$ cat src/rtl/simple_axi_write_arbiter_pkg.sv
`default_nettype none
// +----------------------------------------------------------------------+
// | simple_axi_write_arbiter_pkg                                         |
// | State encoding and ptr-width helper for the write arbiter.           |
// | Rev 1.0                                                              |
// +----------------------------------------------------------------------+
package simple_axi_write_arbiter_pkg;

  localparam logic [1:0] ST_IDLE = 2'd0;
  localparam logic [1:0] ST_LOCK = 2'd1;
  localparam logic [1:0] ST_GAP  = 2'd2;

  // Width of a requester index; never less than one bit.
  function automatic int ptr_width(input int n);
    return (n > 1) ? $clog2(n) : 1;
  endfunction

endpackage
`default_nettype wire

$ cat src/rtl/simple_axi_write_arbiter_rr_pick.sv
`default_nettype none
// +----------------------------------------------------------------------+
// | rr_pick                                                              |
// | Round-robin winner: first request at or above ptr, wrapping.         |
// | Rev 1.0                                                              |
// +----------------------------------------------------------------------+
module rr_pick
  import simple_axi_write_arbiter_pkg::*;
#(
  parameter int N_REQ = 2,
  parameter int IDX_W = 1
) (
  input  logic [N_REQ-1:0] req_i,
  input  logic [IDX_W-1:0] ptr_i,
  output logic [N_REQ-1:0] win_o,
  output logic [IDX_W-1:0] win_idx_o
);

  localparam logic [IDX_W:0] C_N_REQ = (IDX_W+1)'(N_REQ);

  logic             found;
  logic [IDX_W:0]   cand;

  always_comb begin
    win_o     = '0;
    win_idx_o = '0;
    found     = 1'b0;
    cand      = '0;
    for (int k = 0; k < N_REQ; k++) begin
      cand = {1'b0, ptr_i} + (IDX_W+1)'(k);
      if (cand >= C_N_REQ) begin
        cand = cand - C_N_REQ;
      end
      if (!found && req_i[cand[IDX_W-1:0]]) begin
        found                     = 1'b1;
        win_o[cand[IDX_W-1:0]]    = 1'b1;
        win_idx_o                 = cand[IDX_W-1:0];
      end
    end
  end

endmodule
`default_nettype wire

$ cat src/rtl/simple_axi_write_arbiter.sv
`default_nettype none
// +----------------------------------------------------------------------+
// | simple_axi_write_arbiter                                             |
// | Locked round-robin arbiter of N simple-AXI writers onto one bridge.  |
// | Rev 1.0                                                              |
// +----------------------------------------------------------------------+
module simple_axi_write_arbiter
  import simple_axi_write_arbiter_pkg::*;
#(
  parameter int N_REQ      = 2,
  parameter int AXI_ADDR_W = 32,
  parameter int AXI_DATA_W = 32,
  parameter int LEN_W      = 8
) (
  input  logic                           clk_i,
  input  logic                           rst_i,
  input  logic [N_REQ-1:0]               r_wvalid_i,
  output logic [N_REQ-1:0]               r_wready_o,
  input  logic [N_REQ*AXI_ADDR_W-1:0]    r_waddr_i,
  input  logic [N_REQ*AXI_DATA_W-1:0]    r_wdata_i,
  input  logic [N_REQ*AXI_DATA_W/8-1:0]  r_wstrb_i,
  input  logic [N_REQ*LEN_W-1:0]         r_wlen_i,
  output logic [N_REQ-1:0]               r_wlast_o,
  output logic                           m_wvalid_o,
  input  logic                           m_wready_i,
  output logic [AXI_ADDR_W-1:0]          m_waddr_o,
  output logic [AXI_DATA_W-1:0]          m_wdata_o,
  output logic [AXI_DATA_W/8-1:0]        m_wstrb_o,
  output logic [LEN_W-1:0]               m_wlen_o,
  input  logic                           m_wlast_i,
  output logic [N_REQ-1:0]               grant_o,
  output logic                           busy_o
);

  localparam int IDX_W  = ptr_width(N_REQ);
  localparam int STRB_W = AXI_DATA_W / 8;
  localparam logic [IDX_W-1:0] C_LAST_IDX = IDX_W'(N_REQ - 1);

  logic [1:0]       state_q, state_d;
  logic [N_REQ-1:0] grant_q, grant_d;
  logic [IDX_W-1:0] owner_q, owner_d;
  logic [IDX_W-1:0] ptr_q,   ptr_d;

  logic [N_REQ-1:0] pick_onehot;
  logic [IDX_W-1:0] pick_idx;
  logic             in_lock;
  logic             xfer_done;

  logic [AXI_ADDR_W-1:0] req_addr [N_REQ];
  logic [AXI_DATA_W-1:0] req_data [N_REQ];
  logic [STRB_W-1:0]     req_strb [N_REQ];
  logic [LEN_W-1:0]      req_len  [N_REQ];

  for (genvar gi = 0; gi < N_REQ; gi++) begin : g_slice
    assign req_addr[gi] = r_waddr_i[gi*AXI_ADDR_W +: AXI_ADDR_W];
    assign req_data[gi] = r_wdata_i[gi*AXI_DATA_W +: AXI_DATA_W];
    assign req_strb[gi] = r_wstrb_i[gi*STRB_W     +: STRB_W];
    assign req_len[gi]  = r_wlen_i [gi*LEN_W      +: LEN_W];
  end

  rr_pick #(
    .N_REQ (N_REQ),
    .IDX_W (IDX_W)
  ) u_rr_pick (
    .req_i     (r_wvalid_i),
    .ptr_i     (ptr_q),
    .win_o     (pick_onehot),
    .win_idx_o (pick_idx)
  );

  assign in_lock = (state_q == ST_LOCK);

  // Outside LOCK grant_q is zero, so the AND-OR mux yields all-zero m_*.
  always_comb begin
    m_wvalid_o = 1'b0;
    m_waddr_o  = '0;
    m_wdata_o  = '0;
    m_wstrb_o  = '0;
    m_wlen_o   = '0;
    for (int i = 0; i < N_REQ; i++) begin
      if (in_lock && grant_q[i]) begin
        m_wvalid_o = m_wvalid_o | r_wvalid_i[i];
        m_waddr_o  = m_waddr_o  | req_addr[i];
        m_wdata_o  = m_wdata_o  | req_data[i];
        m_wstrb_o  = m_wstrb_o  | req_strb[i];
        m_wlen_o   = m_wlen_o   | req_len[i];
      end
    end
  end

  assign r_wready_o = in_lock ? (grant_q & {N_REQ{m_wready_i}}) : '0;
  assign r_wlast_o  = in_lock ? (grant_q & {N_REQ{m_wlast_i}})  : '0;
  assign grant_o    = grant_q;
  assign busy_o     = (state_q != ST_IDLE);

  assign xfer_done = in_lock & m_wvalid_o & m_wready_i & m_wlast_i;

  always_comb begin
    state_d = state_q;
    grant_d = grant_q;
    owner_d = owner_q;
    ptr_d   = ptr_q;
    case (state_q)
      ST_IDLE: begin
        if (|r_wvalid_i) begin
          grant_d = pick_onehot;
          owner_d = pick_idx;
          state_d = ST_LOCK;
        end
      end
      ST_LOCK: begin
        if (xfer_done) begin
          grant_d = '0;
          state_d = ST_GAP;
          ptr_d   = (owner_q == C_LAST_IDX) ? '0 : owner_q + IDX_W'(1);
        end
      end
      ST_GAP: begin
        state_d = ST_IDLE;
      end
      default: begin
        grant_d = '0;
        state_d = ST_IDLE;
      end
    endcase
  end

  always_ff @(posedge clk_i) begin
    if (rst_i) begin
      state_q <= ST_IDLE;
      grant_q <= '0;
      owner_q <= '0;
      ptr_q   <= '0;
    end else begin
      state_q <= state_d;
      grant_q <= grant_d;
      owner_q <= owner_d;
      ptr_q   <= ptr_d;
    end
  end

endmodule
`default_nettype wire

$ cat config.mk
export PLATFORM = ihp-sg13g2
export DESIGN_NAME = simple_axi_write_arbiter
export DESIGN_NICKNAME = d
export VERILOG_FILES = /design/src/rtl/simple_axi_write_arbiter_pkg.sv /design/src/rtl/simple_axi_write_arbiter_rr_pick.sv /design/src/rtl/simple_axi_write_arbiter.sv
export SDC_FILE = /design/constraint.sdc
export NUM_CORES = 1
export LEC_CHECK = 0
export ABC_AREA = 0
export BUFFER_PORTS_ARGS = -buffer_cell sg13g2_buf_2
export CAP_MARGIN = 20
export CORE_ASPECT_RATIO = 1.75
export CORE_MARGIN = 17
export CORE_UTILIZATION = 31
export CTS_CLUSTER_DIAMETER = 120
export DETAILED_ROUTE_END_ITERATION = 8
export GPL_TIMING_DRIVEN = 0
export PLACE_DENSITY = 0.9
export SYNTH_ARGS = -nofsm -noshare
export SYNTH_HDL_FRONTEND = slang
export SYNTH_SLANG_ARGS = --single-unit
export TNS_END_PERCENT = 100
$ cat constraint.sdc
create_clock -name clk_i -period 0.9 [get_ports clk_i]
set_input_delay 0.135 -clock clk_i [delete_from_list [all_inputs] [get_ports clk_i]]
set_output_delay 0.135 -clock clk_i [all_outputs]
set_load 0.03 [all_outputs]
==> results.toml, run 1 <==
[clocking]
cts_buffer_depth = 2
clkSinkCount = 6
root_buffer = "buf_4"
numCtsBuffers = 3
ctsHoldBuffers = 0
h-tree-depth = 1

[grt]
grt_max_degree = 9

[synthesis]
syn-cell-area_um2 = 2240
synth-main-ff-cell = "dfrbpq_1"
synth_seq_cells = 6
ys_top_cells_by_area = "a22oi_1 (37%), inv_1 (19%), dfrbpq_1 (13%)"
yosysWarnings = 1
synth_common_cells = "a22oi_1 (77), inv_1 (77), and2_1 (7)"
yosysChipArea_um2 = 2240
syn_inst = 211
synth_seq_area_share_pct = 13.1
yosysTopAreaCell = "a22oi_1"
synth_top_area_share_pct = 37.4
ys_types = 21
avgSynthCellArea_um2 = 10.6

[status]
error = "[ERROR DPL-0038] Utilization greater than 100%, impossible to legalize"
stop_stage = "global routing"
status = "did not finish"

[floorplanning]
start_util_pct = 32.0
io_pins = 242
die_w_um = 98.2
rows = 29
die_h_um = 146

[sta]
crit_endpoint = "m_waddr_o[8]"
worstEndpointType = "top-level output"

[place]
gp_congestion = 0.583
hpwlAfterDp_um = 11100
dpl_cell_area_um2 = 4710
pre_cts_slack_ps = -679
portBuffers = 241
stage by stage:
stage,setup TNS [ps],utilization [%],std cells
2_1_floorplan,-85.1,-,216
4_1_cts,-26890,94.0,499
3_3_place_gp,-8130,65.7,457
3_5_place_dp,-28210,67.4,473
repair_timing:
| action | in CTS |
|---|---|
| resized for setup | 209 |
| endpoints found under the setup margin | 80 |
| setup buffers | 23 |
| cloned | 0 |
| pin swaps | 45 |
cells by family after synthesis:
logic type,share of synthesized area [%]
mux,0.811
other cells,0.325
compound gates,40.1
flops,13.1
simple gates,9.82
buf+inv,35.8
==> inputs of run 2 (changes only) <==
--- a/config.mk
+++ b/config.mk
@@ -8,13 +8,11 @@
 export ABC_AREA = 0
 export BUFFER_PORTS_ARGS = -buffer_cell sg13g2_buf_2
 export CAP_MARGIN = 20
-export CORE_ASPECT_RATIO = 1.75
-export CORE_MARGIN = 17
-export CORE_UTILIZATION = 31
-export CTS_CLUSTER_DIAMETER = 120
+export CORE_AREA = 17 17 108 111
 export DETAILED_ROUTE_END_ITERATION = 8
+export DIE_AREA = 0 0 125 128
 export GPL_TIMING_DRIVEN = 0
-export PLACE_DENSITY = 0.9
+export PLACE_DENSITY_LB_ADDON = 0.15
 export SYNTH_ARGS = -nofsm -noshare
 export SYNTH_HDL_FRONTEND = slang
 export SYNTH_SLANG_ARGS = --single-unit
==> results.toml, run 2 <==
[synthesis]
yosysChipArea_um2 = 2240
synth_seq_cells = 6
synth_top_area_share_pct = 37.4
yosysTopAreaCell = "a22oi_1"
avgSynthCellArea_um2 = 10.6
synth_common_cells = "a22oi_1 (77), inv_1 (77), and2_1 (7)"
syn-cell-area_um2 = 2240
ys_top_cells_by_area = "a22oi_1 (37%), inv_1 (19%), dfrbpq_1 (13%)"
yosysWarnings = 1
ys_types = 21
synth-main-ff-cell = "dfrbpq_1"
synth_seq_area_share_pct = 13.1
syn_inst = 211

[floorplanning]
die_h_um = 128
start_util_pct = 27.2
io_pins = 242
rows = 24
die_w_um = 125
tap_cells = 0
coreArea_um2 = 8230
dieArea_um2 = 16000

[place]
portBuffers = 241
hpwlAfterDp_um = 10700
dpl_cell_area_um2 = 4710
gp_congestion = 0.605
pre_cts_slack_ps = -651

[clocking]
cts_tree = "built"
clkSinkCount = 6
cts_buffer_depth = 2
h-tree-depth = 1
clkTransAtPathRegs_ps = 40
ctsHoldBuffers = 0
numCtsBuffers = 3
root_buffer = "buf_4"
clk_latency_ps = 160

[critical_path]
arrival_ps = 1160
cp_data_required_time_ps = 760
endpoint_kind = "primary output"
critical_path_class = "register to primary output"
critPathLaunchType = "register"
critical_path_peak_fanout = 8

[grt]
overflow = 0
grt_max_degree = 9
antenna_found_initial = 0
grt_pass1_wl_um = 21800
track_usage_pct = 12.8
grt_pass1_vias = 2635

[detailed_routing]
vias_per_cell = 5.49
drcViolationCount = 0
drtAntennaViolNets = 0
wire_per_inst_um = 31.6
drt_first_pass_iters = 5
routed_wl_um = 15700
drt_iter0_markers = 266
num_vias = 2718

[final_layout]
final_common_cell = "buf_2"
diodes = 0
fin_area_um2 = 6700
drive_above_1_share_pct = 75.2
final_cell_mix = "buf_2 (172), buf_8 (101), a22oi_1 (77)"
area_delta_synth_final_pct = 199
final_nets = 654

[pwr]
power.density_nw_per_um2 = 260
p_leak_nw = 222
ir_worst_vdd_uv = 5680

[sta]
tightestPinTransition_ps = 141
finalHoldViolations = 0
drv_fanout = 0
fmax_mhz = 772
period_minus_slack_ps = 1300
slew_headroom_pct = 94.4
final.period_utilization_pct = 144
report.final.slew_viol_count = 0
finalSetupTns_ps = -25770
setup_slack_ps = -395
report.final.setup_viol = 84
clock_skew_ps = 4.21
rsz0062_at_grt = "yes"

[status]
violations = "negative setup slack"
status = "finished with violations"

[flow_run]
maxCapViolCount = 0

[worst_hold_path]
hp-class = "primary input to register"
==> run 2: cell counts after synthesis <==
No cell type changed its count.
==> run 2: per-stage QoR <==
step	hold WS [ps]	cells	util, %	power (W)
5_1_grt	164	495	81.4	0.00181
6_report	159	495	81.4	0.00174
3_5_place_dp	295	473	57.3	0.00115
4_1_cts	151	492	80.8	0.00170
3_3_place_gp	296	457	55.9	0.00113
2_1_floorplan	188	216	-	0.000755
==> run 2: final cells by class <==
cell class	count	area, µm²
repair buffers	275	4080
fillers	286	1530
multi-input cells	108	1160
inverters	77	544
plain buffers	19	526
flip-flops and latches	6	301
clock buffers	4	50.8
tie cells	6	43.5
==> run 2: path summary, 6_finish.rpt <==
check                                 from      endpoint  slack, ps  depth (start not counted)
worst max-delay path            state_q[0]  m_waddr_o[8]       -400                         10
worst min-delay path                 rst_i    state_q[1]        160                          2
worst max register to register  state_q[0]         ptr_q        -20                          5
worst min register to register  state_q[1]    state_q[0]        290                          1
==> run 2: metal layers <==
layer   track usage [%]  routed length [µm]
Metal2             34.7                8060
Metal3             18.4                6470
Metal4            0.489                1130
Metal5                0                   0
==> run 2: power breakdown <==
group | switching [W] | internal (W) | total, W
Sequential | 0.00000542 | 0.000378 | 0.000383
Clock | 0.0000726 | 0.000134 | 0.000207
Combinational | 0.000481 | 0.000674 | 0.00115
Total | 0.000559 | 0.00119 | 0.00174
==> run 2: logic make-up after synthesis <==
kind of cell	after synthesis	share of synthesized area, %
muxes	1	0.811
and+or+nand+nor	24	9.82
buffers and inverters	96	35.8
DFF	6	13.1
AOI/OAI and AO/OA	83	40.1
other	1	0.325
==> run 2: critical path, cell delays in order (launching register included) <==
cell	delay [ps]
dfrbpq_2	180
nor2b_2	80
and2_1	90
buf_8	90
buf_16	70
buf_16	70
buf_16	70
buf_16	70
a22oi_1	120
inv_2	60
buf_8	90
==> run 2: repair_timing <==
| action | 4_1_cts | 5_1_grt |
|---|---|---|
| endpoints found under the setup margin | 80 | 85 |
| pin swaps | 55 | 50 |
| gates resized for setup | 235 | 11 |
| setup buffers | 15 | 5 |
Note: power is estimated with default switching activity, not from simulation.
==> inputs of run 3 (changes only) <==
--- a/config.mk
+++ b/config.mk
@@ -12,7 +12,7 @@
 export DETAILED_ROUTE_END_ITERATION = 8
 export DIE_AREA = 0 0 125 128
 export GPL_TIMING_DRIVEN = 0
-export PLACE_DENSITY_LB_ADDON = 0.15
+export PLACE_DENSITY = 0.86
 export SYNTH_ARGS = -nofsm -noshare
 export SYNTH_HDL_FRONTEND = slang
 export SYNTH_SLANG_ARGS = --single-unit
==> results.toml, run 3 (synthesis gave the netlist of run 2 again) <==
[status]
status = "finished with violations"
violations = "negative setup slack"

[clocking]
cts_tree = "built"
numCtsBuffers = 3
root_buffer = "buf_4"
clkTransAtPathRegs_ps = 30
clk_latency_ps = 160
clkSinkCount = 6
ctsHoldBuffers = 0
cts_buffer_depth = 2
h-tree-depth = 1

[sta]
finalHoldViolations = 0
setup_slack_ps = -401
report.final.slew_viol_count = 0
clock_skew_ps = 1.79
finalSetupTns_ps = -25850
final.period_utilization_pct = 145
drv_fanout = 0
tightestPinTransition_ps = 154
fmax_mhz = 769
report.final.setup_viol = 85
period_minus_slack_ps = 1300
slew_headroom_pct = 93.9
rsz0062_at_grt = "yes"

[final_layout]
fin_area_um2 = 6760
n_fill_cell = 278
final_common_cell = "buf_2"
final_util_pct = 82.1
seqCellArea_um2 = 299
final_cell_mix = "buf_2 (170), buf_8 (103), a22oi_1 (77)"
area_delta_synth_final_pct = 202
diodes = 0
drive_above_1_share_pct = 75.2
final_nets = 654
multi_input_area_um2 = 1150

[worst_hold_path]
hold_end = "owner_q"
hp-class = "primary input to register"
hold_start = "rst_i"
hold_depth = 2

[floorplanning]
rows = 24
dieArea_um2 = 16000
die_w_um = 125
die_h_um = 128
io_pins = 242
start_util_pct = 27.2
coreArea_um2 = 8230
tap_cells = 0

[detailed_routing]
vias_per_cell = 5.54
drtAntennaViolNets = 0
num_vias = 2741
wl_metal4_um = 1050
wl_metal3_um = 5860
routed_wl_um = 15400
drt_iter0_markers = 304
drcViolationCount = 0
metal2_length_um = 8520
drt_first_pass_iters = 5
wire_per_inst_um = 31.2

[place]
gp_congestion = 0.630
dpl_cell_area_um2 = 4710
portBuffers = 241
hpwlAfterDp_um = 11200

[grt]
grt_max_degree = 9
grt_pass1_wl_um = 21300
grt_pass1_vias = 2603
overflow = 0
antenna_found_initial = 0
track_usage_pct = 12.5

[critical_path]
arrival_ps = 1170
r2r-end = "grant_o[1]"
endpoint_kind = "primary output"
critical_path_class = "register to primary output"
startpoint = "state_q[0]"
reg2reg_depth = 7
cp_data_required_time_ps = 760
critPathLaunchType = "register"
critical_path_peak_fanout = 6
reg2reg_from = "state_q[0]"
rrSetupSlack_ps = -80

[flow_run]
maxCapViolCount = 0

[pwr]
ir_worst_vdd_uv = 5530
p_leak_nw = 223
power.density_nw_per_um2 = 261
run 3: metal layers:
layer / global-route usage [%] / share of wire, %
Metal5: 0 / 0.052
Metal3: 16.6 / 38
Metal4: 0.734 / 6.8
Metal2: 35.6 / 55
run 3: worst max-delay path by stage:
| stage | end | slack [ps] |
|---|---|---|
| floorplan | m_waddr_o[0] | -5 |
| CTS | m_waddr_o[0] | -380 |
| finish | m_waddr_o[3] | -400 |
| detailed placement | m_waddr_o[4] | -660 |
| global route | m_waddr_o[8] | -450 |
| global placement | m_waddr_o[0] | -140 |
run 3: where the power goes:
part / total, W / internal [W] / switching (W)
clock: 0.000209 / 0.000134 / 0.0000744
combinational: 0.00117 / 0.000693 / 0.000480
sequential: 0.000384 / 0.000378 / 0.00000646
total: 0.00177 / 0.00120 / 0.000561
run 3: final cells by class:
class	count	area share, %
tie	6	0.644
inverter	77	8.08
multi-input combinational	108	17.1
buffer	18	7.76
timing repair buffer	276	61.3
sequential	6	4.43
clock buffer	4	0.752
run 3: what timing repair did:
item                                    in CTS  in global routing
endpoints found under the hold margin        0                  0
setup buffers                               15                  6
pin swaps                                   62                 31
gates resized for setup                    237                 14
endpoints found under the setup margin      80                 86
run 3: worst max-delay path: stages, from the launching register on:
cell and delay, ps:
dfrbpq_2 190, nor2b_2 110, and2_1 110, buf_8 90, buf_16 70, buf_16 70
buf_16 60, buf_1 80, a22oi_1 90, inv_2 50, buf_8 80
run 3: metrics by stage:
step | hold slack, ps | setup slack [ps] | std cells | total power (W)
floorplan | 188 | -4.87 | 216 | 0.000755
global placement | 292 | -145 | 457 | 0.00112
detailed placement | 305 | -664 | 473 | 0.00115
CTS | 155 | -377 | 492 | 0.00170
global route | 168 | -454 | 495 | 0.00183
finish | 163 | -401 | 495 | 0.00177
==> inputs of run 4 (changes only) <==
==> constraint.sdc (replaced) <==
create_clock -name clk_i -period 1.6 [get_ports clk_i]
set_input_delay 0.24 -clock clk_i [delete_from_list [all_inputs] [get_ports clk_i]]
set_output_delay 0.24 -clock clk_i [all_outputs]
set_load 0.03 [all_outputs]
==> results.toml, run 4 (synthesis gave the netlist of run 2 again) <==
[clocking]
root_buffer = "buf_4"
numCtsBuffers = 3
clkTransAtPathRegs_ps = 30
cts_buffer_depth = 2
h-tree-depth = 1
clkSinkCount = 6
cts_tree = "built"
ctsHoldBuffers = 0
clk_latency_ps = 160

[sta]
fmax_mhz = 676
finalSetupTns_ps = 0
clock_skew_ps = 1.06
report.final.slew_viol_count = 0
report.final.setup_viol = 0
rsz0062_at_grt = "no"
drv_fanout = 0
tightestPinTransition_ps = 162
slew_headroom_pct = 93.6
holdWs_ps = 256
final.period_utilization_pct = 92.5
finalHoldViolations = 0
period_minus_slack_ps = 1480
setup_slack_ps = 120

[detailed_routing]
drt_iter0_markers = 156
drtAntennaViolNets = 0
drcViolationCount = 0
routed_wl_um = 12200
drt_first_pass_iters = 4
vias_per_cell = 5.00
num_vias = 2383
wire_per_inst_um = 25.6

[worst_hold_path]
hp-class = "primary input to register"
hold_start = "rst_i"

[place]
gp_congestion = 0.619
portBuffers = 241
hpwlAfterDp_um = 11000
pre_cts_slack_ps = -73.8

[critical_path]
critPathLaunchType = "register"
crit_buf_inv = 7
arrival_ps = 1240
reg2reg_from = "state_q[0]"
cp_data_required_time_ps = 1360
critical_path_class = "register to primary output"
slowest_delay_ps = 200
endpoint_kind = "primary output"
startpoint = "state_q[0]"
crit_slowest_cell = "dfrbpq_2"
crit_chain = "nor2b_2, and2_2, buf_8, buf_16, buf_8, buf_16, buf_4, a22oi_1, inv_1, buf_2"
crit_family = "buffers and inverters"
critical_path_peak_fanout = 8

[status]
status = "finished, final reports clean"

[grt]
grt_pass1_vias = 2305
antenna_found_initial = 0
grt_pass1_wl_um = 17000
grt_max_degree = 9
overflow = 0
track_usage_pct = 9.66

[pwr]
ir_worst_vdd_uv = 2630
power.density_nw_per_um2 = 159
p_leak_nw = 255

[floorplanning]
tap_cells = 0
io_pins = 242
die_w_um = 125
rows = 24
dieArea_um2 = 16000
coreArea_um2 = 8230
die_h_um = 128
start_util_pct = 27.2

[final_layout]
n_fill_cell = 523
multi_input_area_um2 = 1140
seqCellArea_um2 = 296
final_cell_mix = "buf_2 (245), a22oi_1 (77), inv_1 (77)"
final_nets = 637
area_delta_synth_final_pct = 110
final_util_pct = 57.2
final_common_cell = "buf_2"
drive_above_1_share_pct = 57.2
diodes = 0

[flow_run]
maxCapViolCount = 0
## run 4: cell types whose count changed in the layout (fill, tap and decap cells not counted), sizes merged
cell and delta:
buf -18
## run 4: layout make-up
cell class              instances  area share (%)
inverters                      77            8.91
repair buffers                258            50.6
plain buffers                  19            8.10
tie cells                       6           0.926
flip-flops and latches          6            6.29
multi-input cells             108            24.2
clock buffers                   3           0.926
## run 4: what timing repair did
action	in CTS	in global routing
resized for setup	9	9
cloned	0	0
pin swaps	0	1
setup buffers	1	0
endpoints found under the setup margin	24	16
## run 4: power by group
part,internal [W],switching [W],total (W)
Sequential,0.000212,0.00000393,0.000216
Combinational,0.000215,0.000214,0.000428
Clock,0.0000682,0.0000357,0.000104
## run 4: metal layers
metal | vias up | wire [µm] | share of wire, % | GRT usage (%)
Metal1 | 1242 | - | - | -
Metal5 | - | 0 | 0 | 0
Metal2 | 1076 | 6600 | 54 | 25.3
Metal4 | 0 | 378 | 3.1 | 0.306
Metal3 | 65 | 5260 | 43 | 14.6
## run 4: per-stage QoR
stage | std cells | cell area, µm² | power [W]
after floorplan | 216 | 2280 | 0.000411
after global placement | 457 | 4460 | 0.000619
after detailed placement | 473 | 4580 | 0.000634
after CTS | 477 | 4650 | 0.000743
after global routing | 477 | 4700 | 0.000787
final | 477 | 4700 | 0.000748
## run 4: worst paths after layout
kind,cells after the start,slack (ps),end
setup / recovery,10,120,m_wdata_o[27]
hold / removal,2,260,owner_q
setup reg to reg,5,640,ptr_q
hold reg to reg,1,310,state_q[0]
